--- config.mk ---
export PLATFORM = asap7
export DESIGN_NAME = send_port_arbiter
export DESIGN_NICKNAME = d
export VERILOG_FILES = /design/src/rtl/send_port_arbiter.sv
export SDC_FILE = /design/constraint.sdc
export NUM_CORES = 1
export LEC_CHECK = 0
export ABC_AREA = 1
export BUFFER_PORTS_ARGS = -buffer_cell BUFx2_ASAP7_75t_R
export CORE_ASPECT_RATIO = 0.5
export CORE_MARGIN = 3
export CORE_UTILIZATION = 51
export CORNER = BC
export CTS_CLUSTER_DIAMETER = 25
export DETAILED_ROUTE_END_ITERATION = 10
export PLACE_DENSITY = 0.83
export RECOVER_POWER = 25
export SETUP_SLACK_MARGIN = 20.0
export SYNTH_ARGS = -nofsm -noshare
export SYNTH_HDL_FRONTEND = slang
export SYNTH_SLANG_ARGS = --single-unit
--- constraint.sdc ---
# times in ps, capacitances in fF
create_clock -name CLK -period 428 [get_ports CLK]
set_clock_uncertainty 10 [all_clocks]
set_input_delay 85.6 -clock CLK [delete_from_list [all_inputs] [get_ports CLK]]
set_output_delay 85.6 -clock CLK [all_outputs]
set_load 2 [all_outputs]
--- src/rtl/send_port_arbiter.sv ---
// Arbitrates NUM_REQ local flit sources onto one credited network send port.
// Packets are atomic: once a head is accepted, only its owner is served until its tail.
module send_port_arbiter #(
  parameter int NUM_REQ         = 4,
  parameter int NUM_VCS         = 2,
  parameter int FLIT_DATA_WIDTH = 32,
  parameter int DEST_BITS       = 2,
  parameter int CREDIT_MAX      = 8,
  localparam int VC_BITS        = (NUM_VCS > 1) ? $clog2(NUM_VCS) : 1,
  localparam int CW             = $clog2(CREDIT_MAX + 1),
  localparam int FW             = 2 + DEST_BITS + VC_BITS + FLIT_DATA_WIDTH
) (
  input  logic                   CLK,
  input  logic                   RESET,
  input  logic [NUM_REQ-1:0]     req_valid,
  input  logic [NUM_REQ*FW-1:0]  req_flit,
  output logic [NUM_REQ-1:0]     req_ready,
  output logic [FW-1:0]          net_flit,
  output logic                   net_put,
  input  logic [NUM_VCS-1:0]     credit_ret,
  output logic [NUM_VCS*CW-1:0]  credits,
  output logic                   busy,
  output logic                   credit_err,
  output logic [31:0]            flits_sent
);

  localparam int RW = (NUM_REQ > 1) ? $clog2(NUM_REQ) : 1;

  typedef enum logic {IDLE, LOCKED} state_t;

  state_t              state_q, state_d;
  logic [RW-1:0]       rr_ptr_q, rr_ptr_d;
  logic [RW-1:0]       owner_q, owner_d;
  logic [CW-1:0]       credits_q [NUM_VCS];
  logic [CW-1:0]       credits_d [NUM_VCS];
  logic                credit_err_q, credit_err_d;
  logic                net_put_q, net_put_d;
  logic [FW-1:0]       net_flit_q, net_flit_d;
  logic [31:0]         flits_sent_q, flits_sent_d;

  logic [FW-1:0]       flit_arr [NUM_REQ];
  logic [NUM_VCS-1:0]  credit_avail;
  logic [RW-1:0]       cand;
  logic [RW-1:0]       grant_idx;
  logic                grant_found;
  logic [FW-1:0]       grant_flit;
  logic                accept;
  logic                acc_tail;
  logic [VC_BITS-1:0]  acc_vc;

  function automatic logic vc_has_credit(input logic [VC_BITS-1:0] vc,
                                         input logic [NUM_VCS-1:0] avail);
    logic ok;
    ok = 1'b0;
    // A vc code with no matching channel never finds credit, so it is never served.
    for (int v = 0; v < NUM_VCS; v++) begin
      if (vc == VC_BITS'(v)) ok = avail[v];
    end
    return ok;
  endfunction

  function automatic logic [RW-1:0] next_ptr(input logic [RW-1:0] idx);
    return (int'(idx) == NUM_REQ - 1) ? '0 : idx + RW'(1);
  endfunction

  for (genvar i = 0; i < NUM_REQ; i++) begin : g_unpack
    assign flit_arr[i] = req_flit[i*FW +: FW];
  end

  always_comb begin
    for (int v = 0; v < NUM_VCS; v++) begin
      credit_avail[v] = (credits_q[v] != '0);
    end
  end

  // State register
  always_ff @(posedge CLK or posedge RESET) begin
    if (RESET) begin
      state_q  <= IDLE;
      rr_ptr_q <= '0;
      owner_q  <= '0;
    end else begin
      state_q  <= state_d;
      rr_ptr_q <= rr_ptr_d;
      owner_q  <= owner_d;
    end
  end

  // Next-state logic
  always_comb begin
    state_d  = state_q;
    rr_ptr_d = rr_ptr_q;
    owner_d  = owner_q;
    if (accept) begin
      if (acc_tail) begin
        state_d  = IDLE;
        rr_ptr_d = next_ptr(grant_idx);
      end else begin
        state_d = LOCKED;
        owner_d = grant_idx;
      end
    end
  end

  // Output logic: grant selection and handshake
  always_comb begin
    grant_found = 1'b0;
    grant_idx   = '0;
    cand        = '0;
    if (state_q == LOCKED) begin
      grant_found = req_valid[owner_q];
      grant_idx   = owner_q;
    end else begin
      for (int k = 0; k < NUM_REQ; k++) begin
        cand = RW'((int'(rr_ptr_q) + k) % NUM_REQ);
        if (!grant_found && req_valid[cand]) begin
          grant_found = 1'b1;
          grant_idx   = cand;
        end
      end
    end
    grant_flit = flit_arr[grant_idx];
    acc_tail   = grant_flit[FW-2];
    acc_vc     = grant_flit[FLIT_DATA_WIDTH +: VC_BITS];
    // A winner without credit stalls the port rather than passing the grant on.
    accept     = grant_found && vc_has_credit(acc_vc, credit_avail) && !RESET;
    req_ready  = '0;
    if (accept) req_ready[grant_idx] = 1'b1;
    busy       = (state_q == LOCKED);
  end

  always_comb begin
    net_put_d    = accept;
    net_flit_d   = accept ? (grant_flit | {1'b1, {(FW-1){1'b0}}}) : '0;
    flits_sent_d = flits_sent_q + 32'(net_put_q);
    credit_err_d = credit_err_q;
    for (int v = 0; v < NUM_VCS; v++) begin
      credits_d[v] = credits_q[v];
      if (accept && acc_vc == VC_BITS'(v)) begin
        if (!credit_ret[v]) credits_d[v] = credits_q[v] - CW'(1);
      end else if (credit_ret[v]) begin
        if (credits_q[v] == CW'(CREDIT_MAX)) credit_err_d = 1'b1;
        else credits_d[v] = credits_q[v] + CW'(1);
      end
    end
  end

  always_ff @(posedge CLK or posedge RESET) begin
    if (RESET) begin
      net_put_q    <= 1'b0;
      net_flit_q   <= '0;
      flits_sent_q <= '0;
      credit_err_q <= 1'b0;
      for (int v = 0; v < NUM_VCS; v++) credits_q[v] <= CW'(CREDIT_MAX);
    end else begin
      net_put_q    <= net_put_d;
      net_flit_q   <= net_flit_d;
      flits_sent_q <= flits_sent_d;
      credit_err_q <= credit_err_d;
      for (int v = 0; v < NUM_VCS; v++) credits_q[v] <= credits_d[v];
    end
  end

  always_comb begin
    for (int v = 0; v < NUM_VCS; v++) begin
      credits[v*CW +: CW] = credits_q[v];
    end
  end

  assign net_put    = net_put_q;
  assign net_flit   = net_flit_q;
  assign credit_err = credit_err_q;
  assign flits_sent = flits_sent_q;

endmodule

# == Word level (Yosys, flattened, before mapping) ==
# Cells that the tools add are included.
# word_totals
regBits,84
in_bits,156
output_inout_bits,84
elab_cells,103
# op_classes
addsub,9
order_cmp,8
eq_ne,7
n_mux,47
bitwise_logic,3
n_reduce_logical,20
# ops
op,n
37-bit binary-select mux with 2-bit select,1
36-bit 2-to-1 mux,2
37-bit 2-to-1 mux,1
4-bit 2-to-1 mux,9
32-bit by 1-bit adder with 32-bit output,1
1-bit 2-to-1 mux,22
2-bit by 3-bit less-than comparator with 1-bit output (second input constant),6
2-bit 2-to-1 mux,6
1-bit binary-select mux with 2-bit select,5
4-bit by 1-bit adder with 4-bit output (second input constant),2
4-bit == test (second input constant),2
1-bit logical AND,8
2-bit != test (second input constant),4
4-bit nonzero test,2
4-bit by 1-bit subtractor with 4-bit output (second input constant),2
3-bit AND reduction,2
2-bit by 1-bit adder with 2-bit output (second input constant),2
2-bit adder (second input constant),2
1-bit zero test,4
2-bit AND reduction,2
2-bit nonzero test,2
3-bit >= comparator (second input constant),1
2-bit NOT with 3-bit output,1
1-bit demux with 2-bit select,1
3 further kinds,4

# == Depth between registers and ports, before layout ==
# Gate-level depths: netlist (run 1).
# depth
depth_word,28
mapped_depth,18
mapped_depth_nobuf,17

# == Least setup slack after synthesis (run 1) ==
# OpenSTA, ideal clock, no wires.
# synth_path
path_type,input-to-output
from,input port req_valid[0]
to,output port req_ready[0]
t_arrival_ps,326.3
required_ps,332.4
slack_ps,6.1
path_stages,16
path_buffers,2
cell_sequence,INVx1 OAI21x1 NAND2x2 NAND2x2 NAND2x1 INVx2 AOI21x1 AOI21x1 INVx2 AOI21x1 NOR2x1 NOR2x1 AOI21x1 BUFx6f BUFx4f AND2x2
# synth_between
elab_chain_cells,24
word_cells_on_any_way,42
# synth_rtl
item,line,text
"start, declared",15,"input logic [NUM_REQ-1:0] req_valid,"
1-bit binary-select mux with 2-bit select,116,if (!grant_found && req_valid[cand]) begin
1-bit 2-to-1 mux (implied by the code),116,
1-bit 2-to-1 mux,116,
1-bit 2-to-1 mux,110,if (state_q == LOCKED) begin
1-bit zero test,116,
1-bit logical AND,116,
1-bit 2-to-1 mux,116,
1-bit 2-to-1 mux,110,
(+6 left out),--,
2-bit 2-to-1 mux,116,
2-bit 2-to-1 mux,110,
2-bit NOT with 3-bit output (implied by the code),122,grant_flit = flit_arr[grant_idx];
37-bit binary-select mux with 2-bit select,122,
36-bit 2-to-1 mux (implied by the code) (2 in a row),122,
1-bit 2-to-1 mux,57,if (vc == VC_BITS'(v)) ok = avail[v];
1-bit logical AND (2 in a row),126,"accept = grant_found && vc_has_credit(acc_vc, credit_avail) && !RESET;"
4-bit 2-to-1 mux *,128,if (accept) req_ready[grant_idx] = 1'b1;
"end, declared",17,"output logic [NUM_REQ-1:0] req_ready,"
# Every way passes the cells marked *; elsewhere a longest branch is shown, timed or not. The select of a mux whose other input is x is not followed.

# == Worst setup path in the final report (run 1) ==
# layout_path
from,register rr_ptr_q[0]
to,output port req_ready[2]
# layout_between
elab_chain_cells,24
word_cells_on_any_way,43
# layout_rtl
item,line,text
"start, declared",32,"logic [RW-1:0] rr_ptr_q, rr_ptr_d;"
"start signal, assigned",84,rr_ptr_q <= rr_ptr_d;
"parallel branches: the longest is 23 deep, another holds 2-bit by 1-bit adder with 2-bit output",--,
4-bit 2-to-1 mux *,128,
# Mark *: on every way between the ends. The select of a mux whose other input is x is not followed.

==> results of run 1 <==
## final timing paths
check / cells past startpoint / endpoint / slack [ps]
worst max-delay path: 16 / req_ready[2] / -9
worst min-delay path: 1 / owner_q[1] / 34
worst max register to register: 20 / credits[6] / 40
worst min register to register: 1 / owner_q[1] / 34
max in group asynchronous: 3 / flits_sent[21] / 173
min in group asynchronous: 2 / credits[0] / 100
## what timing repair did
action | 4_1_cts | 5_1_grt
gates resized for setup | 7 | 2
hold buffers | 0 | 0
pin swaps | 13 | 13
setup buffers | 16 | 2
setup endpoints to repair | 4 | 4
gates cloned | 0 | 0
## power by group through the flow
stage	Sequential, mW	Combinational, mW	Clock [mW]
6_report	0.377	1.34	0.176
2_1_floorplan	0.377	1.05	0
3_5_place_dp	0.386	1.25	0
3_3_place_gp	0.384	1.24	0
4_1_cts	0.377	1.32	0.178
5_1_grt	0.381	1.40	0.187
## placed cells by master (no fill, tap or decap), types with 16 or more instances in the layout
cell / instances
XOR2x2: 34
OA21x2: 36
AND2x2: 16
AO22x1: 68
OAI21x1: 24
DFFASRHQNx1: 83
NAND2x1: 53
NOR2x1: 41
AOI21x1: 21
INVx1: 103
TIEHIx1: 83
BUFx3: 28
BUFx2: 233
## worst max-delay path: stages (launching register included)
cell and delay (ps):
DFFASRHQNx1 44, BUFx6f 18, XOR2x2 33, INVx3 11
NAND2x2 10, NAND2x2 12, NAND2x2 14, INVx2 9
NOR2x1 10, OAI21x1 13, NAND2x1 13, AOI21x1 11
NOR2x1 13, NOR2x1 13, AOI21x1 27, AND2x2 23
BUFx6f 12
## layout make-up
type / count / area, µm²
well taps: 62 / 1.81
multi-input cells: 334 / 37.8
repair buffers: 266 / 20.2
fillers: 834 / 42.6
flip-flops and latches: 83 / 31.5
tie cells: 83 / 3.63
clock buffers: 10 / 0.991
clock inverters: 6 / 0.787
inverters: 109 / 4.88
## metrics by stage
| stage | utilization | hold WS [ps] | power [mW] | setup TNS, ps | cell area (µm²) |
|---|---|---|---|---|---|
| floorplan | - | 29.2 | 1.43 | 0 | 79.6 |
| global placement | 0.679 | 32.9 | 1.62 | 0 | 97.9 |
| detailed placement | 0.679 | 33.2 | 1.64 | 0 | 97.9 |
| CTS | 0.703 | 33.2 | 1.88 | -33.6 | 101 |
| global route | 0.705 | 35.7 | 1.97 | -94.9 | 102 |
| finish | 0.705 | 33.6 | 1.89 | -27.2 | 102 |
## routing by layer
layer	up-vias	GRT usage	share of wire
M4	261	0.0320	0.093
M3	449	0.161	0.46
M2	3241	0.125	0.25
M5	0	0.0882	0.20
M1	2364	-	-
M7	-	0	0
M6	0	0	0
## state kept, by name, indices dropped and copies added (netlist names)
| signal | flops |
|---|---|
| flits_sent | 32 |
| owner_q | 2 |
| net_flit | 37 |
| credits | 8 |
| busy | 1 |
| credit_err | 1 |
| rr_ptr_q | 2 |
## Yosys cell counts
master	instances
AND5x1	1
AND2x2	16
OR4x1	2
AND2x4	1
AND3x1	11
XOR2x2	34
TIEHIx1	1
NOR2x1	41
AOI21x1	21
AO22x1	68
AOI22x1	1
OA21x2	36
OR3x1	1
INVx2	3
BUFx2	14
INVx3	1
OAI21x1	24
NAND3x1	7
BUFx4f	3
DFFASRHQNx1	83
NAND2x2	2
BUFx3	2
INVx1	105
AO21x1	8
FAx1	2
NAND2x1	54
AND4x1	2
BUFx6f	2
NOR3x1	2
## kinds of logic (layout without fill, tap and decap cells)
kind of cell    Yosys count  after routing
other cells               1             83
simple gates            140            140
flops                    83             83
compound gates          158            158
buf+inv                 130            391
xor+xnor                 34             34
fa+ha+maj                 2              2
==> results.md, run 1 <==
Synthesis:
- The post-synthesis instance total is 548.
- Counting distinct cell types in the post-synthesis netlist gives 29.
- Of the post-synthesis cell area, the dominant cell type holds 0.415.
- Of the total synthesized cell area, the portion taken by XOR and XNOR cells is 0.0718.
- The share of the synthesized area in compound gates (AO/OA/AOI/OAI) is 0.246.
- The share of synthesized cell area in full adder, half adder and majority cells is 0.00538.
- The synthesized netlist occupies a cell area of 75.9 µm².
- The average instance in the mapped netlist occupies 0.139 µm².
- The largest family of logic cells by synthesized area is compound AO/OA/AOI/OAI gates.
- In this run, synthesis produced a sequential element count of 83.
- In the post-synthesis netlist, the biggest area contributors are DFFASRHQNx1 (41%), AO22x1 (12%), XOR2x2 (7.2%).
- Of all cell types, the one taking the most synthesized area is DFFASRHQNx1.
- The number of warnings printed during yosys synthesis is 1.
- The simple-gate share of the synthesized area is 0.173.
- Of the synthesized area, sequential elements account for 0.415.

STA:
- The max-slew violation count was 53.
- Counting I/O delays and the setup requirement, the final critical path takes 437 ps.
- For this run, the top clock speed supported by timing is 2.29 GHz.
- The final worst setup slack is -8.97 ps.
- The relative max-transition margin is -0.0905.
- Setup repair after global routing could not meet its margin everywhere.
- The number of endpoints with negative hold slack in the final report is 0.
- The final cycle utilization of the critical path is 1.02.
- At the pin with the least slew margin, the transition time is 349 ps.
- Setup violations remaining at the end of the flow were counted as 4.

Drt:
- After detailed routing, the number of vias per cell comes to 6.63.
- The routed layout has 6315 vias.
- Summed over all nets, wire length on M4 after detailed routing comes to 224 µm.
- The violation count after the first detailed-routing iteration is 82.
- After detailed routing, the total wire length is 2400 µm.
- The wire length per cell after detailed routing is 2.52 µm.
- The detailed-routing iteration count for the pre-antenna-repair pass is 4.
- The routed design uses 1100 µm of M3 wire.
- The number of antenna-violating nets in the routed design is 0.
- The final routed DRC violation total is 0.
- For this block, wires on M2 add up to 610 µm.

Critical path:
- The worst reg2reg path startpoint is rr_ptr_q[0].
- Data on the critical path arrives at its endpoint at 341 ps.
- The worst setup path is captured at an output pin.
- The critical path starts at rr_ptr_q[0].
- The worst setup path is launched from a flip-flop.
- Data on the critical path is required at its endpoint by 332 ps.
- The critical setup path kind is reg2out.
- Along the worst path, the maximum fanout reaches 8.

Placement:
- The HPWL after detailed placement is 2050 µm.
- The congestion estimate from routability-driven global placement came to 0.577.
- Input and output buffers added on the ports amount to 235.
- In this run, placement finished with an instance count of 919.
- At the placement stage, the worst setup path has a slack of 0.149 ps.

Die:
- The area of the core region is 144 µm².
- After floorplanning, the core was divided into 31 placement rows.
- The die outline width is 23.3 µm.
- The initial utilization of the core area, before any placement, comes to 0.526.
- The vertical extent of the die is 14.6 µm.
- 240 I/O pins were placed.
- The floorplan die area is 340 µm².

CTS:
- The H-tree was split into 3 levels.
- The total clock sinks is 83.
- The clock tree from TritonCTS is built.
- The CTS buffer count is 9.
- The later-pin clock latency in the skew report is 49 ps.
- The deepest clock path buffer count is 2.
- The clock root buffer is BUFx4.
- The clock slew seen by the registers of the worst setup and hold paths is 20 ps.

Final layout:
- The repair_antennas step left the layout with diodes totalling 0.
- The number of cells in the finished layout apart from fillers is 953.
- The area added between synthesis and finish is 33.8%.
- The proportion of layout cells with a drive suffix above 1 is 0.424.
- The net count reported at finish is 1044.

Power and ir drop:
- The power per cell area is 18600 nW/µm².
- Of the total power, combinational logic draws 0.707.
- The internal power summed over all cells is 1.02 mW.
- The clock share of power is 0.093.
- The leakage dissipation is 50.3 nW.
- The worst-case IR drop observed on VDD is 5.18 mV.
- The switching share of power is 0.462.
- The sequential share of power is 0.199.
- The analysis attributes to net switching a power of 0.873 mW.

Job:
- The reported max-cap violation count is 1.

Min path:
- The worst hold path class is reg2reg.
- The startpoint identified for the worst hold timing path is owner_q[1].

GRT:
- Entering global routing, the biggest net connects 53 pins.
- The first-pass GRT wire length is 3400 µm.
- For this run, the total global-route usage over all layers was measured as 0.0816.
- The via count of the first global-routing pass is 6192.
- After global routing the overflow that remains totals 0.

Run status:
- The checks that failed: max-capacitance violations, max-slew violations, negative setup slack.
- The run finished, with violations left.
Note: power is estimated with default switching activity, not from simulation.
==> run 2, diff against run 1 <==
--- a/constraint.sdc
+++ b/constraint.sdc
@@ -4,3 +4,3 @@
 set_input_delay 85.6 -clock CLK [delete_from_list [all_inputs] [get_ports CLK]]
 set_output_delay 85.6 -clock CLK [all_outputs]
-set_load 2 [all_outputs]
+set_load 5 [all_outputs]
==> run 2 against run 1 <==
Against the previous run:
- the flow finishes with violations (negative setup slack)
- sequential power about the same
- global-route usage about the same
- die area unchanged
- power increased by 7.7%
- core utilization increased by 0.77 points
- final area increased by 1.1%
- combinational power increased by 9%
- critical path depth increased by 1
- non-clock buffer count increased by 6
- routed wire length about the same
- largest cell class unchanged
==> results.md, run 2 (synthesis results as in run 1) <==
Run status:
- The run finished, with violations left.
- The checks that failed: negative setup slack.

Drt:
- The number of antenna-violating nets in the routed design was 0 (unchanged).
- The violation count after the first detailed-routing iteration is 52 (-37%).
- The via total after detailed routing is 6375 (+0.95%).
- The post-detailed-route via-to-cell ratio is 6.65 (+0.32%).
- The routed length on M3 is 1080 µm (-1.7%).
- The detailed-routing iteration count for the pre-antenna-repair pass came to 3 (-1).
- The final routed DRC violation total was 0 (unchanged).
- The wire length the detailed router placed on M2 was 626 µm (+2.6%).
- The detailed router used layers up to and including M5.
- The final wirelength is 2400 µm (about the same).
- The routed length on M4 is 224 µm (unchanged).
- The wire length per cell after detailed routing is 2.50 µm (-0.67%).

Critical path:
- The depth of the worst register-to-register path is 19 (-5.0%).
- The maximum net fanout on the critical path was 4 (-4).
- The minimum setup slack among reg-to-reg paths was 31 ps (-9 ps).
- The worst endpoint data arrival time is 351 ps (+10 ps).
- The critical path in this run is classified as reg2out.
- The worst setup path is captured at an output pin.
- The worst register-to-register path ends at owner_q[0].
- The worst setup path is launched from a flip-flop.
- The startpoint identified for the worst register-to-register timing path is rr_ptr_q[0].
- The required arrival time at the worst endpoint is 332 ps (about the same).

Power and ir drop:
- The maximum ir drop on the vdd rail was 6.73 mV (+30%).
- The power per cell area is 19800 nW/µm² (+6.5%).
- The leakage dissipation is 51.3 nW (+2.2%).

Final layout:
- The design area is 103 µm² (+1.1%).
- The area used by multi-input combinational logic is 38.1 µm² (+0.93%).
- The leading cell type in the layout, fill and taps excluded is BUFx2.
- The sequential cell area is 31.5 µm² (unchanged).
- The filler cell count is 821 (-1.6%).
- The net count reported at finish is 1050 (+0.57%).
- The flip-flop count of the largest register, all copies and words added is 37 (unchanged).
- The number of cells in the finished layout apart from fillers was 959 (+0.63%).
- The proportion of layout cells with a drive suffix above 1 is 0.430 (+0.00608).
- Leaving out fill and tap cells, the most frequent cells in the layout are BUFx2 (232), INVx1 (103), DFFASRHQNx1 (83), TIEHIx1 (83), AO22x1 (68).
- The area added between synthesis and finish is 35.3%.
- The count of inserted antenna diode cells is 0 (unchanged).

Die:
- The floorplan die area was 340 µm² (unchanged).
- The effective utilization at floorplan came to 0.526 (unchanged).
- The number of cell rows is 31 (unchanged).
- The vertical extent of the die is 14.6 µm (unchanged).
- The area of the core region was 144 µm² (unchanged).
- The die outline width is 23.3 µm (unchanged).
- The boundary pin count came to 240 (unchanged).

GRT:
- The global routing usage summed across all routing layers is 0.0816 (about the same).
- The maximum number of pins on one net before global-route repair is 45 (-15%).
- The via count of the first global-routing pass is 6145 (-0.76%).
- The first-pass GRT wire length was 3410 µm (+0.29%).
- The total congestion overflow after global routing was 0 (unchanged).

STA:
- The final cycle utilization of the critical path came to 1.04 (+0.0233).
- The highest clock rate is 2.24 GHz (-2.2%).
- The final total negative setup slack is -67.9 ps (-40.7 ps).
- The transition time of the tightest slew-check pin is 275 ps (-74.3 ps).
- The number of endpoints with negative hold slack in the final report is 0 (unchanged).
- The number of failing setup endpoints in the final timing report is 4 (unchanged).
- Setup repair after global routing could not meet its margin everywhere.
- The worst hold slack is 34.2 ps (+0.534 ps).
- The final critical-path required period is 447 ps (+9.98 ps).
- The max-slew violation count is 0 (-100%).
- The relative max-transition margin came to 0.142 (+0.232).
- The final worst setup slack is -19.0 ps (-9.98 ps).

CTS:
- The clock slew seen by the registers of the worst setup and hold paths is 21 ps (about the same).
- The later-pin clock latency in the skew report is 49 ps (about the same).
- The total clock sinks is 83 (unchanged).
- TritonCTS built the clock tree.
- The CTS buffer count was 9 (unchanged).
- The deepest clock path buffer count came to 2 (unchanged).
- The cell sitting at the root of the clock tree is a BUFx4.
- The maximum level of the CTS H-tree is 3 (unchanged).

Placement:
- The HPWL after detailed placement is 2050 µm (about the same).
- The total of buffers placed on input and output ports is 235 (unchanged).
- The number of cells in the design after placement came to 925 (+0.65%).
- The area of placed instances is 98.8 µm² (+0.85%).
- The weighted congestion reported at the end of routability-driven placement is 0.574 (-0.57%).

Min path:
- The hold path startpoint is owner_q[1].
- The cell count of the worst hold path is 1 (unchanged).
- The worst hold path terminates at owner_q[1].
- The tightest min-delay check is of the reg2reg type.

Job:
- The reported max-cap violation count came to 0 (-1).
==> run 2: worst max-delay path, stage by stage (launching register included) <==
cell and delay, ps:
DFFASRHQNx1 49, BUFx3 21, XOR2x2 32, INVx3 10, NAND2x2 11, NAND2x2 11
NAND2x2 12, INVx2 9, NOR2x1 10, OAI21x1 13, NAND2x1 15, AOI21x1 11
NOR2x1 13, NOR2x1 13, AOI21x1 18, BUFx3 19, AND2x4 14, BUFx6f 13
==> run 2: timing repair <==
item	4_1_cts	5_1_grt
pin swaps	11	8
gates cloned	0	0
hold buffers	0	0
setup buffers	14	4
setup endpoints to repair	4	5
gates resized for setup	13	3
==> run 2: stage by stage <==
step | setup slack (ps) | total power [mW] | utilization
6_report | -19.0 | 2.03 | 0.712
2_1_floorplan | 21.0 | 1.52 | -
3_3_place_gp | 2.42 | 1.73 | 0.685
4_1_cts | -14.5 | 2.02 | 0.710
3_5_place_dp | -1.12 | 1.75 | 0.685
5_1_grt | -32.5 | 2.11 | 0.712
==> run 2: routing by layer <==
layer  GRT usage  vias up
M1             -     2376
M4        0.0296      251
M3         0.160      456
M2         0.131     3292
M6             0        0
M5        0.0855        0
M7             0        -
==> run 2: worst max-delay path by stage <==
stage | slack, ps | depth (start not counted) | to | start
detailed placement | -1 | 17 | req_ready[2] | req_valid[1]
global route | -33 | 17 | req_ready[2] | rr_ptr_q[0]
CTS | -14 | 17 | req_ready[2] | rr_ptr_q[0]
global placement | 2 | 17 | req_ready[2] | req_valid[1]
finish | -19 | 17 | req_ready[2] | rr_ptr_q[0]
floorplan | 21 | 16 | req_ready[0] | req_valid[0]
==> run 2: area by class of cell <==
cell class / count / share of cell area
Clock inverter: 6 / 0.00824
Multi-Input combinational cell: 334 / 0.371
Clock buffer: 10 / 0.0112
Tap cell: 62 / 0.0176
Tie cell: 83 / 0.0354
Sequential cell: 83 / 0.306
Timing Repair Buffer: 272 / 0.202
Inverter: 109 / 0.0477
==> run 2: report_power, final <==
group | switching, mW | leakage [nW] | total (mW) | internal, mW
registers | 0.0474 | 8.83 | 0.379 | 0.332
logic | 0.803 | 41.1 | 1.46 | 0.656
clock network | 0.117 | 1.42 | 0.195 | 0.0783
total | 0.968 | 51.3 | 2.03 | 1.07
